This design was run with modified .lib files in place of the original ASAP7 PDK's. Gate delays, capacitances and power were changed (see the excerpt below), so these are not the results of the original ASAP7. The PDK's .lef, .gds and wire RC files are unchanged.

===== config.mk =====
export PLATFORM = asap7
export DESIGN_NAME = imem_fetch_ctrl
export DESIGN_NICKNAME = d
export VERILOG_FILES = /design/src/rtl/imem_fetch_ctrl.sv
export SDC_FILE = /design/constraint.sdc
export NUM_CORES = 1
export LEC_CHECK = 0
export ABC_AREA = 0
export BC_NLDM_LIB_FILES = /design/modified/asap7sc7p5t_AO_RVT_FF_nldm_211120.lib /design/modified/asap7sc7p5t_INVBUF_RVT_FF_nldm_220122.lib /design/modified/asap7sc7p5t_OA_RVT_FF_nldm_211120.lib /design/modified/asap7sc7p5t_SIMPLE_RVT_FF_nldm_211120.lib /design/modified/asap7sc7p5t_SEQ_RVT_FF_nldm_220123.lib
export BUFFER_PORTS_ARGS = -buffer_cell BUFx3_ASAP7_75t_R
export CORE_MARGIN = 2
export CORE_UTILIZATION = 25
export CORNER = BC
export DETAILED_ROUTE_END_ITERATION = 10
export SKIP_LAST_GASP = 1
export SYNTH_ARGS = -nofsm -noshare
export SYNTH_HDL_FRONTEND = slang
export SYNTH_SLANG_ARGS = --single-unit

===== constraint.sdc =====
# times in ps, capacitances in fF
create_clock -name clk -period 312 [get_ports clk]
set_clock_uncertainty 20 [all_clocks]
set_input_delay 31.2 -clock clk [delete_from_list [all_inputs] [get_ports clk]]
set_output_delay 31.2 -clock clk [all_outputs]
set_load 1 [all_outputs]

===== src/rtl/imem_fetch_ctrl.sv =====
// imem_fetch_ctrl: boot-loads IMEM from a loader stream, then runs the
// fetch stage (PC, stall hold, redirect squash, halt) for decode.
//
// Ports:
//   clk, reset          clock, async active-high reset
//   load_valid/data     loader word stream; load_ready accepts a word
//   load_done           loader finished, move to RUN
//   halt, stall         stop fetching / decode back-pressure
//   redirect(_index)    branch/jump target (word index)
//   imem_index/we/wdata IMEM address and write port
//   imem_rdata          IMEM read data, one cycle after imem_index
//   if_valid/instr/pc   instruction presented to decode
//   state               00 LOAD, 01 RUN, 10 HALT
module imem_fetch_ctrl #(
    parameter int DATA_BITS = 32,
    parameter int IMEM_SIZE = 128,
    parameter int ADDR_BITS = 7,
    parameter int RESET_PC  = 0
) (
    input  logic                 clk,
    input  logic                 reset,
    input  logic                 load_valid,
    input  logic [DATA_BITS-1:0] load_data,
    input  logic                 load_done,
    output logic                 load_ready,
    input  logic                 halt,
    input  logic                 stall,
    input  logic                 redirect,
    input  logic [DATA_BITS-1:0] redirect_index,
    output logic [DATA_BITS-1:0] imem_index,
    output logic                 imem_we,
    output logic [DATA_BITS-1:0] imem_wdata,
    input  logic [DATA_BITS-1:0] imem_rdata,
    output logic                 if_valid,
    output logic [DATA_BITS-1:0] if_instr,
    output logic [DATA_BITS-1:0] if_pc,
    output logic [1:0]           state
);

    typedef enum logic [1:0] {
        S_LOAD = 2'b00,
        S_RUN  = 2'b01,
        S_HALT = 2'b10
    } state_t;

    localparam logic [ADDR_BITS-1:0] RST_IDX  = ADDR_BITS'(RESET_PC);
    localparam logic [ADDR_BITS-1:0] LAST_IDX = ADDR_BITS'(IMEM_SIZE - 1);
    localparam logic [ADDR_BITS-1:0] ONE      = ADDR_BITS'(1);

    state_t                 state_q, state_d;
    logic [ADDR_BITS-1:0]   load_ptr_q, load_ptr_d;
    logic                   load_ready_q, load_ready_d;
    logic [ADDR_BITS-1:0]   pc_q, pc_d;
    logic                   if_valid_q, if_valid_d;
    logic [ADDR_BITS-1:0]   if_pc_q, if_pc_d;
    logic [ADDR_BITS-1:0]   last_idx_q, last_idx_d;
    logic [ADDR_BITS-1:0]   issue_idx;
    logic                   handshake;
    logic                   we;

    // Upper target bits are deliberately dropped.
    logic unused_redirect_hi;
    assign unused_redirect_hi = ^redirect_index[DATA_BITS-1:ADDR_BITS];

    assign handshake = load_valid & load_ready_q;

    always_comb begin
        state_d      = state_q;
        load_ptr_d   = load_ptr_q;
        load_ready_d = load_ready_q;
        pc_d         = pc_q;
        if_valid_d   = if_valid_q;
        if_pc_d      = if_pc_q;
        issue_idx    = last_idx_q;
        we           = 1'b0;
        unique case (state_q)
            S_LOAD: begin
                issue_idx  = load_ptr_q;
                we         = handshake;
                pc_d       = RST_IDX;
                if_valid_d = 1'b0;
                if (handshake) begin
                    load_ptr_d = load_ptr_q + ONE;
                end
                if (load_done || (handshake && load_ptr_q == LAST_IDX)) begin
                    state_d = S_RUN;
                end
                load_ready_d = (state_d == S_LOAD);
            end
            S_RUN: begin
                load_ready_d = 1'b0;
                issue_idx    = pc_q;
                if (halt) begin
                    state_d    = S_HALT;
                    if_valid_d = 1'b0;
                end else if (redirect) begin
                    // The word issued now is squashed; target goes out next.
                    pc_d       = redirect_index[ADDR_BITS-1:0];
                    if_valid_d = 1'b0;
                end else if (stall && if_valid_q) begin
                    // Re-read the held word so rdata stays put.
                    issue_idx = if_pc_q;
                end else begin
                    if_valid_d = 1'b1;
                    if_pc_d    = pc_q;
                    pc_d       = pc_q + ONE;
                end
            end
            S_HALT: begin
                load_ready_d = 1'b0;
                if_valid_d   = 1'b0;
            end
            default: begin
                state_d = S_LOAD;
            end
        endcase
        last_idx_d = issue_idx;
    end

    always_ff @(posedge clk or posedge reset) begin
        if (reset) begin
            state_q      <= S_LOAD;
            load_ptr_q   <= '0;
            load_ready_q <= 1'b0;
            pc_q         <= RST_IDX;
            if_valid_q   <= 1'b0;
            if_pc_q      <= '0;
            last_idx_q   <= '0;
        end else begin
            state_q      <= state_d;
            load_ptr_q   <= load_ptr_d;
            load_ready_q <= load_ready_d;
            pc_q         <= pc_d;
            if_valid_q   <= if_valid_d;
            if_pc_q      <= if_pc_d;
            last_idx_q   <= last_idx_d;
        end
    end

    assign load_ready = load_ready_q;
    assign imem_index = {{(DATA_BITS-ADDR_BITS){1'b0}}, issue_idx};
    assign imem_we    = we;
    assign imem_wdata = we ? load_data : '0;
    assign if_valid   = if_valid_q;
    assign if_instr   = if_valid_q ? imem_rdata : '0;
    assign if_pc      = {{(DATA_BITS-ADDR_BITS){1'b0}}, if_pc_q};
    assign state      = state_q;

endmodule


===== asap7_excerpts/config.mk =====
# Some lines of asap7/config.mk
# The design's config.mk overrides what is set with ?=.
export DONT_USE_CELLS          = *x1p*_ASAP7* *xp*_ASAP7*
export DONT_USE_CELLS          += SDF* ICG*
export MIN_ROUTING_LAYER       ?= M2
export MIN_CLK_ROUTING_LAYER   ?= M4
export MAX_ROUTING_LAYER       ?= M7

===== asap7_excerpts/tech.lef =====
# Some lines of asap7/lef/asap7_tech_1x_201209.lef
LAYER M2
  TYPE ROUTING ;
  DIRECTION HORIZONTAL ;
  WIDTH 0.018 ;
  PITCH 0.045 0.036 ;
END M2
LAYER M3
  TYPE ROUTING ;
  DIRECTION VERTICAL ;
  PITCH 0.036 ;
  WIDTH 0.018 ;
END M3
LAYER M4
  TYPE ROUTING ;
  DIRECTION HORIZONTAL ;
  PITCH 0.048 ;
  WIDTH 0.024 ;
END M4
LAYER M5
  TYPE ROUTING ;
  DIRECTION VERTICAL ;
  PITCH 0.048 ;
  WIDTH 0.024 ;
END M5
LAYER M6
  TYPE ROUTING ;
  DIRECTION HORIZONTAL ;
  PITCH 0.064 ;
  WIDTH 0.032 ;
END M6
LAYER M7
  TYPE ROUTING ;
  DIRECTION VERTICAL ;
  PITCH 0.064 ;
  WIDTH 0.032 ;
  TYPE ROUTING ;
  DIRECTION VERTICAL ;
END M7
# Some lines of asap7/lef/asap7sc7p5t_28_R_1x_220121a.lef
SITE asap7sc7p5t
  CLASS CORE ;
  SIZE 0.054 BY 0.270 ;
END asap7sc7p5t

===== asap7_excerpts/setRC.tcl =====
# Some lines of asap7/setRC.tcl
# Resistance in kohm and capacitance in fF, per um of wire. Final timing uses extracted values instead.
set_layer_rc -layer M2 -resistance 4.62311E-02 -capacitance 1.84542E-01
set_layer_rc -layer M3 -resistance 3.63251E-02 -capacitance 1.53955E-01
set_layer_rc -layer M4 -resistance 2.03083E-02 -capacitance 1.89434E-01
set_layer_rc -layer M5 -resistance 1.93005E-02 -capacitance 1.71593E-01
set_layer_rc -layer M6 -resistance 1.18619E-02 -capacitance 1.76146E-01
set_layer_rc -layer M7 -resistance 1.25311E-02 -capacitance 1.47030E-01
set_wire_rc -signal -resistance 3.23151E-02 -capacitance 1.73323E-01
set_wire_rc -clock -resistance 5.13971E-02 -capacitance 1.44549E-01

===== asap7_excerpts/modified/cells.lib =====
/* modified .lib (not the original values) */
/* Excerpt of the modified library that the flow read. Cells: for some kinds of gate, the type with
   the most total area after synthesis of the first run. It also covers part of the worst setup path
   after synthesis of the first run. Some of that path's arcs have their delay table, with only the
   index points near the path's slews and loads. The other tables are samples, cut to their first
   index points. Units and nominal conditions, the same in each file, are given once. Everything
   else is left out. */
/* /design/modified/asap7sc7p5t_AO_RVT_FF_nldm_211120.lib (modified) */
library (asap7sc7p5t_AO_RVT_FF_nldm_211120) {
  delay_model : table_lookup;
  capacitive_load_unit (1,ff);
  leakage_power_unit : "1pW";
  time_unit : "1ps";
  voltage_unit : "1V";
  input_threshold_pct_fall : 50;
  input_threshold_pct_rise : 50;
  nom_voltage : 0.77;
  output_threshold_pct_fall : 50;
  output_threshold_pct_rise : 50;
  slew_lower_threshold_pct_fall : 10;
  slew_lower_threshold_pct_rise : 10;
  slew_upper_threshold_pct_fall : 90;
  slew_upper_threshold_pct_rise : 90;
  lu_table_template (delay_template_7x7_x1) {
    variable_1 : input_net_transition;
    variable_2 : total_output_net_capacitance;
  }
  cell (AO21x1_ASAP7_75t_R) {
    area : 0.08748;
    leakage_power () {
      value : 39.3672;
    }
    pin (Y) {
      direction : output;
      function : "(A1 * A2) + (B)";
      max_capacitance : 46.08;
      timing () {
        related_pin : "A1";
        timing_sense : positive_unate;
        timing_type : combinational;
        cell_rise (delay_template_7x7_x1) {
          index_1 ("5, 10");
          index_2 ("0.72, 1.44, 2.88");
          values ( \
            "8.73691, 10.3487, 13.2356", \
            "9.35901, 10.9734, 13.8565" \
          );
        }
      }
    }
    pin (A1) {
      direction : input;
      capacitance : 0.607608;
      rise_capacitance : 0.607608;
      fall_capacitance : 0.599365;
    }
    pin (A2) {
      direction : input;
      capacitance : 0.62149;
      rise_capacitance : 0.62149;
      fall_capacitance : 0.621321;
    }
    pin (B) {
      direction : input;
      capacitance : 0.621774;
      rise_capacitance : 0.614282;
      fall_capacitance : 0.621774;
    }
  }
}
/* /design/modified/asap7sc7p5t_INVBUF_RVT_FF_nldm_220122.lib (modified) */
library (asap7sc7p5t_INVBUF_RVT_FF_nldm_211120) {
  lu_table_template (delay_template_7x7_x1) {
    variable_1 : input_net_transition;
    variable_2 : total_output_net_capacitance;
  }
  power_lut_template (power_template_7x7_x1) {
    variable_1 : input_transition_time;
    variable_2 : total_output_net_capacitance;
  }
  cell (BUFx2_ASAP7_75t_R) {
    area : 0.0729;
    leakage_power () {
      value : 77.411;
    }
    pin (Y) {
      direction : output;
      function : "A";
      max_capacitance : 92.16;
      timing () {
        related_pin : "A";
        timing_sense : positive_unate;
        timing_type : combinational;
        cell_fall (delay_template_7x7_x1) {
          index_1 ("20, 40, 80");
          index_2 ("5.76, 11.52, 23.04");
          values ( \
            "18.3679, 23.6102, 33.8445", \
            "22.1779, 27.489, 37.7364", \
            "27.4314, 32.8895, 43.1097" \
          );
        }
      }
      internal_power () {
        related_pin : "A";
        rise_power (power_template_7x7_x1) {
          index_1 ("5, 10, 20");
          index_2 ("1.44, 2.88");
          values ( \
            "0.353732, 0.369875", \
            "0.343144, 0.3572", \
            "0.334154, 0.343974" \
          );
        }
      }
    }
    pin (A) {
      direction : input;
      capacitance : 0.478945;
      rise_capacitance : 0.478945;
      fall_capacitance : 0.478666;
    }
  }
  cell (INVx1_ASAP7_75t_R) {
    area : 0.04374;
    leakage_power () {
      value : 22.179;
    }
    pin (Y) {
      direction : output;
      function : "!A";
      max_capacitance : 46.08;
      timing () {
        related_pin : "A";
        timing_sense : negative_unate;
        timing_type : combinational;
        cell_fall (delay_template_7x7_x1) {
          index_1 ("5, 10");
          index_2 ("1.44, 2.88");
          values ( \
            "6.25121, 9.53476", \
            "7.77798, 11.1423" \
          );
        }
      }
    }
    pin (A) {
      direction : input;
      capacitance : 0.50595;
      rise_capacitance : 0.505922;
      fall_capacitance : 0.50595;
    }
  }
}
/* /design/modified/asap7sc7p5t_OA_RVT_FF_nldm_211120.lib (modified) */
library (asap7sc7p5t_OA_RVT_FF_nldm_211120) {
  lu_table_template (delay_template_7x7_x1) {
    variable_1 : input_net_transition;
    variable_2 : total_output_net_capacitance;
  }
  cell (OA211x2_ASAP7_75t_R) {
    area : 0.11664;
    pin (Y) {
      direction : output;
      function : "(A1 * B * C) + (A2 * B * C)";
      max_capacitance : 92.16;
      timing () {
        related_pin : "A2";
        timing_sense : positive_unate;
        timing_type : combinational;
        cell_fall (delay_template_7x7_x1) {
          index_1 ("10, 20");
          index_2 ("1.44, 2.88");
          values ( \
            "17.6681, 19.7577", \
            "19.9625, 22.0523" \
          );
        }
      }
    }
    pin (A1) {
      direction : input;
      capacitance : 0.541166;
      rise_capacitance : 0.536639;
      fall_capacitance : 0.541166;
    }
    pin (A2) {
      direction : input;
      capacitance : 0.570419;
      rise_capacitance : 0.570067;
      fall_capacitance : 0.570419;
    }
    pin (B) {
      direction : input;
      capacitance : 0.437017;
      rise_capacitance : 0.437017;
      fall_capacitance : 0.430291;
    }
    pin (C) {
      direction : input;
      capacitance : 0.447261;
      rise_capacitance : 0.447261;
      fall_capacitance : 0.439142;
    }
  }
  cell (OA21x2_ASAP7_75t_R) {
    area : 0.10206;
    leakage_power () {
      value : 93.5305;
    }
    pin (Y) {
      direction : output;
      function : "(A1 * B) + (A2 * B)";
      max_capacitance : 92.16;
    }
    pin (A1) {
      direction : input;
      capacitance : 0.618357;
      rise_capacitance : 0.61012;
      fall_capacitance : 0.618357;
    }
    pin (A2) {
      direction : input;
      capacitance : 0.64849;
      rise_capacitance : 0.64849;
      fall_capacitance : 0.648421;
    }
    pin (B) {
      direction : input;
      capacitance : 0.636321;
      rise_capacitance : 0.636321;
      fall_capacitance : 0.629252;
    }
  }
}
/* /design/modified/asap7sc7p5t_SIMPLE_RVT_FF_nldm_211120.lib (modified) */
library (asap7sc7p5t_SIMPLE_RVT_FF_nldm_250407) {
  lu_table_template (delay_template_7x7) {
    variable_1 : input_net_transition;
    variable_2 : total_output_net_capacitance;
  }
  power_lut_template (power_template_7x7) {
    variable_1 : input_transition_time;
    variable_2 : total_output_net_capacitance;
  }
  cell (AND2x2_ASAP7_75t_R) {
    area : 0.08748;
    cell_leakage_power : 52.092;
    leakage_power () {
      value : 52.092;
    }
    pin (Y) {
      direction : output;
      function : "(A * B)";
      max_capacitance : 92.16;
      timing () {
        related_pin : "A";
        timing_sense : positive_unate;
        timing_type : combinational;
        cell_rise (delay_template_7x7) {
          index_1 ("5, 10, 20");
          index_2 ("1.44, 2.88");
          values ( \
            "16.1258, 18.887", \
            "17.2021, 19.9607", \
            "19.1231, 21.8963" \
          );
        }
      }
      internal_power () {
        related_pin : "B";
        rise_power (power_template_7x7) {
          index_1 ("5, 10, 20");
          index_2 ("1.44, 2.88, 5.76");
          values ( \
            "0.733392, 0.757883, 0.781455", \
            "0.722302, 0.743709, 0.769667", \
            "0.708346, 0.721587, 0.749391" \
          );
        }
      }
    }
    pin (A) {
      direction : input;
      capacitance : 0.407179;
      rise_capacitance : 0.407179;
      fall_capacitance : 0.39905;
    }
    pin (B) {
      direction : input;
      capacitance : 0.415448;
      rise_capacitance : 0.41482;
      fall_capacitance : 0.415448;
    }
  }
  cell (NAND2x1_ASAP7_75t_R) {
    area : 0.08748;
    cell_leakage_power : 37.9719;
    leakage_power () {
      value : 37.9719;
    }
    pin (Y) {
      direction : output;
      function : "(!A) + (!B)";
      max_capacitance : 46.08;
      timing () {
        related_pin : "A";
        timing_sense : negative_unate;
        timing_type : combinational;
        cell_rise (delay_template_7x7) {
          index_1 ("5, 10, 20");
          index_2 ("0.72, 1.44, 2.88");
          values ( \
            "5.19581, 6.53732, 9.14503", \
            "6.29397, 7.64349, 10.269", \
            "8.23718, 9.8429, 12.5719" \
          );
        }
      }
    }
    pin (A) {
      direction : input;
      capacitance : 0.852394;
      rise_capacitance : 0.852394;
      fall_capacitance : 0.825795;
    }
    pin (B) {
      direction : input;
      capacitance : 0.853634;
      rise_capacitance : 0.852363;
      fall_capacitance : 0.853634;
    }
  }
  cell (NOR2x1_ASAP7_75t_R) {
    area : 0.08748;
    cell_leakage_power : 27.065;
    leakage_power () {
      value : 27.065;
    }
    pin (Y) {
      direction : output;
      function : "(!A * !B)";
      max_capacitance : 46.08;
      timing () {
        related_pin : "A";
        timing_sense : negative_unate;
        timing_type : combinational;
        cell_rise (delay_template_7x7) {
          index_1 ("5, 10, 20");
          index_2 ("0.72, 1.44");
          values ( \
            "7.20765, 9.21438", \
            "8.5023, 10.5731", \
            "10.1702, 12.6392" \
          );
        }
      }
    }
    pin (A) {
      direction : input;
      capacitance : 0.81708;
      rise_capacitance : 0.789563;
      fall_capacitance : 0.81708;
    }
    pin (B) {
      direction : input;
      capacitance : 0.828143;
      rise_capacitance : 0.828143;
      fall_capacitance : 0.826673;
    }
  }
  cell (OR3x1_ASAP7_75t_R) {
    area : 0.08748;
    cell_leakage_power : 42.2279;
    leakage_power () {
      value : 42.2279;
    }
    pin (Y) {
      direction : output;
      function : "(A) + (B) + (C)";
      max_capacitance : 46.08;
      timing () {
        related_pin : "C";
        timing_sense : positive_unate;
        timing_type : combinational;
        cell_fall (delay_template_7x7) {
          index_1 ("5, 10");
          index_2 ("1.44, 2.88, 5.76");
          values ( \
            "28.3403, 33.7496, 43.1236", \
            "29.4622, 34.8701, 44.251" \
          );
        }
      }
    }
    pin (A) {
      direction : input;
      capacitance : 0.496808;
      rise_capacitance : 0.496808;
      fall_capacitance : 0.495875;
    }
    pin (B) {
      direction : input;
      capacitance : 0.466022;
      rise_capacitance : 0.45711;
      fall_capacitance : 0.466022;
    }
    pin (C) {
      direction : input;
      capacitance : 0.491164;
      rise_capacitance : 0.481204;
      fall_capacitance : 0.491164;
    }
  }
  cell (OR4x1_ASAP7_75t_R) {
    area : 0.10206;
    pin (Y) {
      direction : output;
      function : "(A) + (B) + (C) + (D)";
      max_capacitance : 46.08;
      timing () {
        related_pin : "D";
        timing_sense : positive_unate;
        timing_type : combinational;
        cell_fall (delay_template_7x7) {
          index_1 ("5, 10");
          index_2 ("2.88, 5.76, 11.52");
          values ( \
            "41.9889, 52.0518, 69.9816", \
            "42.9895, 53.0516, 70.9806" \
          );
        }
      }
    }
    pin (A) {
      direction : input;
      capacitance : 0.499267;
      rise_capacitance : 0.499267;
      fall_capacitance : 0.498089;
    }
    pin (B) {
      direction : input;
      capacitance : 0.46637;
      rise_capacitance : 0.457629;
      fall_capacitance : 0.46637;
    }
    pin (C) {
      direction : input;
      capacitance : 0.465374;
      rise_capacitance : 0.455746;
      fall_capacitance : 0.465374;
    }
    pin (D) {
      direction : input;
      capacitance : 0.479137;
      rise_capacitance : 0.468669;
      fall_capacitance : 0.479137;
    }
  }
  cell (TIEHIx1_ASAP7_75t_R) {
    area : 0.04374;
    cell_leakage_power : 0.467017;
    leakage_power () {
      value : 0.467017;
    }
    pin (H) {
      direction : output;
      function : "1";
    }
  }
  cell (XNOR2x2_ASAP7_75t_R) {
    area : 0.16038;
    cell_leakage_power : 81.8135;
    leakage_power () {
      value : 81.8135;
    }
    pin (Y) {
      direction : output;
      function : "(A * B) + (!A * !B)";
      max_capacitance : 92.16;
      timing () {
        related_pin : "A";
        timing_sense : non_unate;
        timing_type : combinational;
        cell_rise (delay_template_7x7) {
          index_1 ("5, 10, 20");
          index_2 ("1.44, 2.88, 5.76");
          values ( \
            "15.9662, 17.7121, 20.8466", \
            "16.8558, 18.6059, 21.7373", \
            "18.4129, 20.1608, 23.3002" \
          );
        }
      }
    }
    pin (A) {
      direction : input;
      capacitance : 0.930726;
      rise_capacitance : 0.925214;
      fall_capacitance : 0.930726;
    }
    pin (B) {
      direction : input;
      capacitance : 0.872332;
      rise_capacitance : 0.872332;
      fall_capacitance : 0.789667;
    }
  }
}
/* /design/modified/asap7sc7p5t_SEQ_RVT_FF_nldm_220123.lib (modified) */
library (asap7sc7p5t_SEQ_RVT_FF_nldm_220123) {
  lu_table_template (delay_template_7x7) {
    variable_1 : input_net_transition;
    variable_2 : total_output_net_capacitance;
  }
  power_lut_template (passive_power_template_7x1) {
    variable_1 : input_transition_time;
  }
  cell (DFFASRHQNx1_ASAP7_75t_R) {
    area : 0.37908;
    leakage_power () {
      value : 169.697;
    }
    pin (QN) {
      direction : output;
      function : "IQN";
      max_capacitance : 46.08;
      timing () {
        related_pin : "CLK";
        timing_sense : non_unate;
        timing_type : rising_edge;
        cell_rise (delay_template_7x7) {
          index_1 ("5, 10");
          index_2 ("0.72, 1.44");
          values ( \
            "28.4468, 31.1664", \
            "29.6134, 32.3408" \
          );
        }
      }
    }
    pin (CLK) {
      direction : input;
      capacitance : 0.427679;
      rise_capacitance : 0.427679;
      fall_capacitance : 0.427514;
      internal_power () {
        when : "(!D * !RESETN * !SETN * !QN)";
        rise_power (passive_power_template_7x1) {
          index_1 ("5, 10, 20");
          values ( \
            "0.52851, 0.520863, 0.513456" \
          );
        }
      }
    }
    pin (D) {
      direction : input;
      capacitance : 0.529915;
      rise_capacitance : 0.529915;
      fall_capacitance : 0.527434;
    }
    pin (RESETN) {
      direction : input;
      capacitance : 0.682473;
      rise_capacitance : 0.682473;
      fall_capacitance : 0.680258;
    }
    pin (SETN) {
      direction : input;
      capacitance : 0.989791;
      rise_capacitance : 0.987793;
      fall_capacitance : 0.989791;
    }
    ff (IQN,IQNN) {
      clear : "!SETN";
      clocked_on : "CLK";
      next_state : "!D";
      preset : "!RESETN";
    }
  }
}

(results with the modified .lib)
# Cells and area after synthesis of the first run, for the excerpt's cell types
synth_cell_usage:
  columns: ["cell_type", "count", "area_um2"]
  rows:
  - ["DFFASRHQNx1", 32, 12.131]
  - ["AND2x2", 70, 6.124]
  - ["BUFx2", 64, 4.666]
  - ["OR3x1", 20, 1.750]
  - ["OA21x2", 15, 1.531]
  - ["INVx1", 30, 1.312]
  - ["NAND2x1", 13, 1.137]
  - ["OA211x2", 8, 0.933]
  - ["XNOR2x2", 5, 0.802]
  - ["AO21x1", 8, 0.700]
  - ["NOR2x1", 8, 0.700]
  - ["OR4x1", 5, 0.510]
  - ["TIEHIx1", 1, 0.044]
  - ["other types (13)", 36, 3.907]
  - ["all cells", 315, 36.246]

# Slew, load and delay along the worst setup path after synthesis of the first run
# OpenSTA, ideal clock, no wires.
synth_launch:
  kind: "input port to output port"
  port_arrival_ps: 31.2
synth_arcs:
  columns: ["cell_type", "arc", "edge_in_out", "input_transition_ps", "load_fF", "arc_delay_ps"]
  rows:
  - ["INVx1", "A->Y", "rise->fall", 0.0, 1.64, 5.2]
  - ["OR4x1", "D->Y", "fall->fall", 8.4, 3.33, 44.2]
  - ["BUFx2", "A->Y", "fall->fall", 29.0, 7.12, 21.3]
  - ["OA211x2", "A2->Y", "fall->fall", 16.0, 0.49, 17.7]
  - ["OR3x1", "C->Y", "fall->fall", 6.6, 1.53, 29.0]
synth_capture:
  arrival_time_ps: 148.6
  required_time_ps: 260.8
  path_slack_ps: 112.2

(results with the modified .lib)
==> results of run 1 <==
==> what timing repair did <==
item                                   in CTS  in global routing
gates resized for setup                     0                  0
endpoints found under the hold margin       7                  0
hold buffers                               12                  0
==> worst min-delay path by stage <==
stage          cells after the start         startpoint       to
4_1_cts                            4           redirect  pc_q[5]
2_1_floorplan                      1            pc_q[6]  pc_q[6]
6_report                           4           redirect  pc_q[2]
3_3_place_gp                       1            pc_q[6]  pc_q[6]
5_1_grt                            5  redirect_index[6]  pc_q[6]
3_5_place_dp                       1            pc_q[6]  pc_q[6]
==> state kept, by name, summed over array words and instances, names as in the netlist <==
name,count
pc_q,7
load_ready,1
if_pc_q,7
if_valid,1
load_ptr_q,7
state,2
last_idx_q,7
==> area by class of cell <==
type,count,area share
inverter,32,0.0272
multi-input combinational,184,0.331
tap,88,0.0479
tie,82,0.0669
clock buffer,6,0.0155
sequential,32,0.226
timing repair buffer,175,0.282
clock inverter,2,0.00299
==> cell families after synthesis <==
| group | after synthesis | synth area share |
|---|---|---|
| XOR/XNOR | 5 | 0.0221 |
| buffers and inverters | 97 | 0.173 |
| AND/OR/NAND/NOR | 133 | 0.325 |
| flip-flops | 32 | 0.335 |
| other | 2 | 0.00241 |
| AO/OA/AOI/OAI | 46 | 0.143 |
==> stage by stage <==
stage | worst slack [ps] | cell area [um^2] | utilization | power, mW
floorplan | 112 | 39.7 | - | 0.947
global placement | 71.0 | 51.8 | 0.363 | 1.21
detailed placement | 71.0 | 51.8 | 0.363 | 1.21
CTS | 47.4 | 53.6 | 0.377 | 1.38
global route | 37.7 | 53.6 | 0.377 | 1.41
finish | 47.6 | 53.6 | 0.377 | 1.37
==> power breakdown <==
part           internal [mW]  switching (mW)
clock network          0.111          0.0523
registers              0.392          0.0539
logic                  0.516           0.242
total                   1.02           0.348
==> critical path, delay by kind of cell (launching register included) <==
kind / cells / cell delay, ps
buffers and inverters: 4 / 57
DFF: 1 / 49
and+or+nand+nor: 2 / 70
==> Yosys cell counts <==
cell                     instances  area (um^2)
TIEHIx1_ASAP7_75t_R              1       0.0437
AND2x2_ASAP7_75t_R              70         6.12
OAI21x1_ASAP7_75t_R              7        0.816
INVx2_ASAP7_75t_R                1       0.0583
AOI22x1_ASAP7_75t_R              2        0.292
AND3x1_ASAP7_75t_R               9        0.787
AOI211x1_ASAP7_75t_R             1        0.175
INVx1_ASAP7_75t_R               30         1.31
NOR2x1_ASAP7_75t_R               8        0.700
OA211x2_ASAP7_75t_R              8        0.933
OA31x2_ASAP7_75t_R               1        0.219
OA21x2_ASAP7_75t_R              15         1.53
AO21x1_ASAP7_75t_R               8        0.700
NAND2x1_ASAP7_75t_R             13         1.14
XNOR2x2_ASAP7_75t_R              5        0.802
BUFx2_ASAP7_75t_R               64         4.67
TIELOx1_ASAP7_75t_R              1       0.0437
BUFx6f_ASAP7_75t_R               1        0.146
OR2x2_ASAP7_75t_R                6        0.525
OR5x1_ASAP7_75t_R                2        0.233
OR3x1_ASAP7_75t_R               20         1.75
DFFASRHQNx1_ASAP7_75t_R         32         12.1
OAI22x1_ASAP7_75t_R              2        0.292
INVx4_ASAP7_75t_R                1       0.0875
OR4x1_ASAP7_75t_R                5        0.510
AO32x1_ASAP7_75t_R               2        0.233
==> per-layer routing <==
metal,share of wire,vias up,track usage
M1,-,1266,-
M2,0.37,1589,0.110
M3,0.39,279,0.0966
M4,0.13,115,0.0356
M5,0.11,0,0.0319
M6,0,0,0
M7,0,-,0
==> impl_summary.log, run 1 <==
[metrics] ports placed on the boundary: 236
[metrics] global placement routability congestion: 0.568
[metrics] end of the worst register-to-register path: load_ptr_q[5]
[metrics] Sinks on Clock Net: 32
[metrics] minimum clock period: ~260 ps
[metrics] unrepaired setup endpoints after global routing: no
[metrics] total clock buffers created by CTS: 5
[metrics] WS Path Type: flip-flop to primary output
[metrics] Clock Path Buffers: 2
[metrics] Max VDD drop: 4650 uV
[metrics] transition time of the tightest slew-check pin: 175 ps
[metrics] worst hold slack: ~4.2 ps
[metrics] placed wire-length estimate after detailed placement: 1070 um
[metrics] most frequent cells in the layout: BUFx3_ASAP7_75t_R (163), AND2x2_ASAP7_75t_R (70), TIELOx1_ASAP7_75t_R (50)
[metrics] list of cells traversed by the critical path: INVx2 -> OR4x1 -> INVx1 -> BUFx3 -> AND2x2 -> BUFx3
[metrics] crit path capture: imem_wdata[12]
[metrics] M2 routed wirelength after detailed routing: 452 um
[metrics] sequential fraction of the synthesis area: 0.335
[metrics] num rows: 44
[metrics] count of buffers added by post-CTS timing repair for setup: 0
[metrics] number of iterations in the first detailed-routing pass: 4
[metrics] M4 routed wirelength: 155 um
[metrics] wire length per cell after detailed routing: 2.04 um
[metrics] aggregate global routing overflow: 0
[metrics] run status: finished clean
[metrics] Core ar.: 142 um^2
[metrics] H-tree lvl count: 2
[metrics] Max stage delay on crit path: 49 ps
[metrics] final setup violation count: 0
[metrics] final setup TNS: 0 ps
[metrics] most common cell after layout, fill and taps aside: BUFx3_ASAP7_75t_R
[metrics] number of different library cells in the post-synthesis netlist: 26
[metrics] fin cells: 601
[metrics] register area: approximately 12 um^2
[metrics] M3 wirelength from detailed routing: 483 um
[metrics] clock tree from TritonCTS: done
[metrics] nature of the critical path startpoint: flip-flop
[metrics] Root Buffer: BUFx4_ASAP7_75t_R
[metrics] PortBufs: 160
[metrics] startpoint of the worst-slack reg-to-reg timing path: state[0]
[metrics] cell repeated most along the worst path: BUFx3_ASAP7_75t_R
[metrics] number of filler instances in the final layout: between 700 and 800
[metrics] area of combinational cells with multiple inputs: 17.8 um^2
[metrics] initial standard-cell utilization of the core: 0.255
[metrics] vias per inst: about 5.4
[metrics] Syn. warnings: 1
[metrics] Worst Hold Class: input port to flip-flop
[metrics] share of layout cells above drive strength 1: 0.565
[metrics] vias: 3249
[metrics] Leakage Power: 24.4 nW
[metrics] vias in the first global route: 3079
[metrics] Tcrit/Tclk final: 0.847
[metrics] hold violation total from the final report: 0
[metrics] count of placed standard cells including taps: between 500 and 600
[metrics] launching element of the worst setup path: state[0]
[metrics] largest fanout on the critical path: 34
[metrics] maximum achievable frequency: about 3800 MHz
[metrics] max_slew headroom: 0.454
[metrics] number of register bits inferred by synthesis: 32
[metrics] number of violations reported at the end of detailed-routing iteration 0: 88
[metrics] die footprint: between 200 and 300 um^2
[metrics] max-cap check violation count: 0
[metrics] number of cells produced by synthesis: around 320
[metrics] Mapped Avg Cell Area: 0.115 um^2
[metrics] R2R cell count: 5
[metrics] data required time at the worst endpoint: 261 ps
[metrics] Chip Height: 16.0 um
[metrics] final wirelength: 1230 um
[metrics] fin. max-slew vios: 0
[metrics] number of routed nets with antenna violations: 0
[metrics] clock transition time at the flip-flop clock pins of the worst setup and hold paths: 12 ps
[metrics] wire length of the first global-routing pass: about 1800 um
[metrics] endpoint type of the worst setup path: primary output
[metrics] pin count of the biggest net entering global routing: 35
[metrics] area growth from synthesis to layout: 47.9%
[metrics] net count reported at finish: 615
[metrics] arrival time at the worst endpoint: 213 ps
[metrics] power density of the placed cells: between 20000 and 30000 nW/um^2
[metrics] total DRC errors in the routed layout: 0
[metrics] r2r setup slk: ~86 ps
[metrics] clock insertion delay at the later pin of the skew report: 30 ps
[metrics] Global Route Usage Sum: 0.0553
[metrics] Die W: 16.0 um
[metrics] antenna diode count: 0
[metrics] critical path's slowest cell: DFFASRHQNx1_ASAP7_75t_R
[metrics] Netlist Area Pre-Place: roughly 36 um^2
Power figures use the tool's default switching activity.
==> run 2: changes to the inputs <==
Clock period 312 ps to 265 ps, I/O delays scaled along.
(results with the modified .lib)
==> impl_summary.log, run 2 (synthesized netlist as in run 1, its figures left out) <==
[metrics] largest fanout on the critical path: 34 (unchanged)
[metrics] hold violation total from the final report: 0 (unchanged)
[metrics] nature of the critical path startpoint: flip-flop
[metrics] antenna diode count: 0 (unchanged)
[metrics] wire length per cell after detailed routing: 2.04 um (-0.10%)
[metrics] max_slew headroom: 0.821 (+0.367)
[metrics] vias: 3256 (+0.22%)
[metrics] pin count of the biggest net entering global routing: 35 (unchanged)
[metrics] endpoint type of the worst setup path: primary output
[metrics] Max VDD drop: 4610 uV (-0.95%)
[metrics] wire length of the first global-routing pass: 1870 um (+2.6%)
[metrics] number of routed nets with antenna violations: 0 (unchanged)
[metrics] Die W: 16.0 um (unchanged)
[metrics] PnR Total Power: 1.56 mW (+14%)
[metrics] Global Route Usage Sum: 0.0566 (+0.00131)
[metrics] PortBufs: 160 (unchanged)
[metrics] clock insertion delay at the later pin of the skew report: 29 ps (about the same)
[metrics] final setup TNS: 0 ps (unchanged)
[metrics] beginning of the worst hold path: redirect_index[3]
[metrics] run status: finished clean
[metrics] aggregate global routing overflow: 0 (unchanged)
[metrics] power density of the placed cells: 29000 nW/um^2 (+14%)
[metrics] launching element of the worst setup path: state[0]
[metrics] ports placed on the boundary: 236 (unchanged)
[metrics] num rows: 44 (unchanged)
[metrics] most frequent cells in the layout: BUFx3_ASAP7_75t_R (166), AND2x2_ASAP7_75t_R (70), TIELOx1_ASAP7_75t_R (50)
[metrics] worst hold path depth: 5 (+1)
[metrics] Root Buffer: BUFx4_ASAP7_75t_R
[metrics] Chip Height: 16.0 um (unchanged)
[metrics] Final Core Density: 0.378 (+0.00154)
[metrics] WS Path Type: flip-flop to primary output
[metrics] count of buffers added by post-CTS timing repair for setup: 0 (unchanged)
[metrics] final setup margin: 19.7 ps (-27.9 ps)
[metrics] R2R cell count: 6 (+1)
[metrics] vias per inst: 5.36 (-0.78%)
[metrics] Worst Hold Class: input port to flip-flop
[metrics] number of iterations in the first detailed-routing pass: 4 (unchanged)
[metrics] startpoint of the worst-slack reg-to-reg timing path: state[0]
[metrics] max-cap check violation count: 0 (unchanged)
[metrics] Worst Setup Slack post-DPL: 51.5 ps (-19.5 ps)
[metrics] # hold bufs at CTS: 16 (+4)
[metrics] share of layout cells above drive strength 1: 0.570 (+0.00503)
[metrics] Sinks on Clock Net: 32 (unchanged)
[metrics] placed wire-length estimate after detailed placement: 1070 um (about the same)
[metrics] cts repair resizes: 0 (unchanged)
[metrics] global placement routability congestion: 0.572 (+0.60%)
[metrics] most common cell after layout, fill and taps aside: BUFx3_ASAP7_75t_R
[metrics] die footprint: 257 um^2 (unchanged)
[metrics] total DRC errors in the routed layout: 0 (unchanged)
[metrics] Tcrit/Tclk final: 0.926
[metrics] data required time at the worst endpoint: 219 ps (-42 ps)
[metrics] arrival time at the worst endpoint: 199 ps (-14 ps)
[metrics] initial standard-cell utilization of the core: 0.255 (unchanged)
[metrics] Core ar.: 142 um^2 (unchanged)
[metrics] unrepaired setup endpoints after global routing: no
[metrics] clock transition time at the flip-flop clock pins of the worst setup and hold paths: 11 ps (about the same)
[metrics] H-tree lvl count: 2 (unchanged)
[metrics] vias in the first global route: 3163 (+2.7%)
[metrics] clock tree from TritonCTS: done
[metrics] fin. max-slew vios: 0 (unchanged)
[metrics] final wirelength: 1240 um (+0.90%)
[metrics] number of violations reported at the end of detailed-routing iteration 0: 66 (-25%)
[metrics] Leakage Power: 24.5 nW (+0.61%)
[metrics] maximum achievable frequency: approximately 4100 MHz
[metrics] net count reported at finish: 622 (+1.1%)
[metrics] transition time of the tightest slew-check pin: 57.2 ps (-117 ps)
[metrics] Clock Path Buffers: 2 (unchanged)
[metrics] total clock buffers created by CTS: 5 (unchanged)
[metrics] minimum clock period: 245 ps
[metrics] area growth from synthesis to layout: 48.6%
[metrics] final setup violation count: 0 (unchanged)
run 2: final timing paths:
path	slack, ps	endpoint
worst max register to register	51	load_ptr_q[5]
min in group asynchronous	3	last_idx_q[2]
max in group asynchronous	208	if_pc_q[1]
worst min-delay path	1	pc_q[3]
worst max-delay path	20	imem_wdata[12]
worst min register to register	11	pc_q[6]
run 2: routing by layer:
metal / routed length (um) / GRT usage / up-vias
M7: 0 / 0 / -
M6: 0 / 0 / 0
M5: 136 / 0.0343 / 0
M3: 497 / 0.101 / 282
M4: 152 / 0.0320 / 118
M1: - / - / 1279
M2: 451 / 0.113 / 1577
run 2: cell type report:
cell class / instances / area [um^2]
timing repair buffer: 182 / 15.7
clock buffer: 6 / 0.583
tap: 88 / 2.57
multi-input combinational: 184 / 17.8
inverter: 32 / 1.46
fill: 736 / 88.6
tie: 82 / 3.59
sequential: 32 / 12.1
clock inverter: 1 / 0.0729
run 2: worst max-delay path, cell delays in order (launching register included):
cell                     delay [ps]
DFFASRHQNx1_ASAP7_75t_R          29
BUFx3_ASAP7_75t_R                14
INVx2_ASAP7_75t_R                13
OR4x1_ASAP7_75t_R                47
INVx1_ASAP7_75t_R                10
BUFx3_ASAP7_75t_R                20
AND2x2_ASAP7_75t_R               22
BUFx3_ASAP7_75t_R                 9
run 2: stage by stage:
step | instances | hold slack (ps) | area [um^2]
global placement | 584 | 10.6 | 52.0
global route | 607 | 1.36 | 53.8
detailed placement | 584 | 10.7 | 52.0
finish | 607 | 1.09 | 53.8
CTS | 607 | 0.162 | 53.8
floorplan | 395 | 5.73 | 39.7
run 2: power by group:
group,total [mW],switching [mW],internal [mW]
logic,0.912,0.294,0.618
clock network,0.135,0.0532,0.0817
registers,0.516,0.0549,0.461
total,1.56,0.403,1.16
==> run 3: changes to the inputs <==
Settings changed: ABC_CLOCK_PERIOD_IN_PS set to 295, SETUP_SLACK_MARGIN set to 2.0.
Clock period 265 ps to 295 ps, I/O delays scaled along.
(results with the modified .lib)
==> impl_summary.log, run 3 (synthesized netlist as in run 1, its figures left out) <==
[metrics] largest fanout on the critical path: 34 (unchanged)
[metrics] minimum clock period: 265 ps
[metrics] fin. max-slew vios: 0 (unchanged)
[metrics] number of filler instances in the final layout: 743 (+0.95%)
[metrics] WS Path Type: flip-flop to primary output
[metrics] Global Route Usage Sum: 0.0566 (about the same)
[metrics] critical path's slowest cell: DFFASRHQNx1_ASAP7_75t_R
[metrics] net count reported at finish: 616 (-0.96%)
[metrics] total clock buffers created by CTS: 5 (unchanged)
[metrics] Clock Path Buffers: 2 (unchanged)
[metrics] Max stage delay on crit path: 50 ps (+3 ps)
[metrics] fraction of power consumed by the clock network: 0.088 (+0.002)
[metrics] final setup margin: 30.2 ps (+10.5 ps)
[metrics] share of total power in combinational logic: 0.575 (-0.009)
[metrics] share of layout cells above drive strength 1: 0.565 (-0.00503)
[metrics] Worst Hold Class: input port to flip-flop
[metrics] endpoint type of the worst setup path: primary output
[metrics] count of buffers added by post-CTS timing repair for setup: 0 (unchanged)
[metrics] final setup violation count: 0 (unchanged)
[metrics] wire length per cell after detailed routing: 2.06 um (+1.2%)
[metrics] category of cells accounting for the largest share of critical-path delay: simple AND/OR/NAND/NOR gates
[metrics] num rows: 44 (unchanged)
[metrics] Core ar.: 142 um^2 (unchanged)
[metrics] ports placed on the boundary: 236 (unchanged)
[metrics] power density of the placed cells: 26200 nW/um^2 (-9.9%)
[metrics] vias in the first global route: 3159 (-0.13%)
[metrics] wire length of the first global-routing pass: 1870 um (about the same)
[metrics] cell area reported after detailed placement: 51.8 um^2 (-0.34%)
[metrics] global placement routability congestion: 0.569 (-0.45%)
[metrics] clock tree from TritonCTS: done
[metrics] part of the power in registers: 0.337 (+0.007)
[metrics] sum of buffers and inverters on the critical path: 4 (-1)
[metrics] number of iterations in the first detailed-routing pass: 3 (-1)
[metrics] Cell Int Power: 1.03 mW (-11%)
[metrics] area growth from synthesis to layout: 47.3%
[metrics] final std cell area, no fill: 53.4 um^2 (-0.87%)
[metrics] max-cap check violation count: 0 (unchanged)
[metrics] total DRC errors in the routed layout: 0 (unchanged)
[metrics] most common cell after layout, fill and taps aside: BUFx3_ASAP7_75t_R
[metrics] arrival time at the worst endpoint: 215 ps (+16 ps)
[metrics] switching part of the total: 0.260 (+0.00206)
[metrics] final wirelength: 1240 um (+0.24%)
[metrics] die footprint: 257 um^2 (unchanged)
[metrics] data required time at the worst endpoint: 246 ps (+27 ps)
[metrics] initial standard-cell utilization of the core: 0.255 (unchanged)
[metrics] Die W: 16.0 um (unchanged)
[metrics] run status: finished clean
[metrics] vias: 3268 (+0.37%)
[metrics] antenna diode count: 0 (unchanged)
[metrics] maximum achievable frequency: 3780 MHz
[metrics] Tcrit/Tclk final: 0.897
[metrics] cell repeated most along the worst path: BUFx3_ASAP7_75t_R
[metrics] number of violations reported at the end of detailed-routing iteration 0: 62 (-6.1%)
[metrics] aggregate global routing overflow: 0 (unchanged)
[metrics] Root Buffer: BUFx4_ASAP7_75t_R
[metrics] placed wire-length estimate after detailed placement: 1070 um (+0.19%)
[metrics] clock insertion delay at the later pin of the skew report: 30 ps (about the same)
[metrics] Max VDD drop: 4420 uV (-4.1%)
[metrics] max_slew headroom: 0.459 (-0.362)
[metrics] hold violation total from the final report: 0 (unchanged)
[metrics] Leakage Power: 24.2 nW (-1.3%)
[metrics] H-tree lvl count: 2 (unchanged)
[metrics] transition time of the tightest slew-check pin: 173 ps (+116 ps)
[metrics] number of routed nets with antenna violations: 0 (unchanged)
[metrics] list of cells traversed by the critical path: INVx2 -> OR4x1 -> INVx1 -> BUFx3 -> AND2x2 -> BUFx3
[metrics] nature of the critical path startpoint: flip-flop
[metrics] vias per inst: 5.44 (+1.4%)
[metrics] PortBufs: 160 (unchanged)
[metrics] pin count of the biggest net entering global routing: 35 (unchanged)
[metrics] Worst Setup Slack post-DPL: 64.9 ps (+13.4 ps)
[metrics] most frequent cells in the layout: BUFx3_ASAP7_75t_R (164), AND2x2_ASAP7_75t_R (70), TIELOx1_ASAP7_75t_R (50)
[metrics] Sinks on Clock Net: 32 (unchanged)
[metrics] final setup TNS: 0 ps (unchanged)
[metrics] clock transition time at the flip-flop clock pins of the worst setup and hold paths: 11 ps (about the same)
[metrics] Net Switching: 0.363 mW (-9.9%)
[metrics] Chip Height: 16.0 um (unchanged)
[metrics] unrepaired setup endpoints after global routing: no
run 3: cell types whose count changed in the layout (fill, tap and decap cells not counted), sizes merged:
| cell | previous run | this run |
|---|---|---|
| BUF | 188 | 182 |
run 3: stage by stage:
step / hold slack (ps) / util / power [mW] / std cells
final: 3.66 / 0.375 / 1.40 / 601
after global routing: 3.21 / 0.375 / 1.45 / 601
after CTS: 2.95 / 0.375 / 1.41 / 601
after detailed placement: 10.7 / 0.364 / 1.28 / 582
after global placement: 10.6 / 0.364 / 1.28 / 582
after floorplan: 8.73 / - / 1.00 / 395
run 3: per-layer routing:
metal	GRT usage	wire [um]	share of wire
M7	0	0	0
M6	0	0	0
M5	0.0319	134	0.11
M4	0.0342	162	0.13
M3	0.0990	501	0.40
M2	0.115	442	0.36
run 3: worst paths after layout:
kind,startpoint,end,slack [ps],cells past startpoint
max,state[0],imem_wdata[12],30,6
max reg2reg,state[0],load_ptr_q[5],64,5
min,redirect_index[6],pc_q[6],4,5
min in group asynchronous,reset,last_idx_q[6],26,2
min reg2reg,pc_q[6],pc_q[6],11,1
max in group asynchronous,reset,pc_q[3],206,2
run 3: power groups by stage:
stage | clock (mW) | combinational, mW | sequential, mW
final | 0.123 | 0.803 | 0.471
after global routing | 0.129 | 0.840 | 0.476
after CTS | 0.124 | 0.813 | 0.472
after detailed placement | 0 | 0.806 | 0.477
after global placement | 0 | 0.803 | 0.477
after floorplan | 0 | 0.540 | 0.461
run 3: area by class of cell:
| class | instances | area [um^2] | share of cell area |
|---|---|---|---|
| multi-input combinational | 184 | 17.8 | 0.333 |
| timing repair buffer | 176 | 15.2 | 0.285 |
| sequential | 32 | 12.1 | 0.227 |
| tie | 82 | 3.59 | 0.0672 |
| tap | 88 | 2.57 | 0.0481 |
| inverter | 32 | 1.46 | 0.0273 |
| clock buffer | 6 | 0.583 | 0.0109 |
| clock inverter | 1 | 0.0729 | 0.00137 |
run 3: tightest hold or removal path: cells and delay by family:
family | cells | cell delay, ps
buf+inv | 2 | 16
simple gates | 1 | 4
compound gates | 2 | 13
run 3: timing repair:
| item | CTS | global route |
|---|---|---|
| gates resized for setup | 0 | 0 |
| hold endpoints to repair | 7 | 0 |
| hold buffers | 12 | 0 |
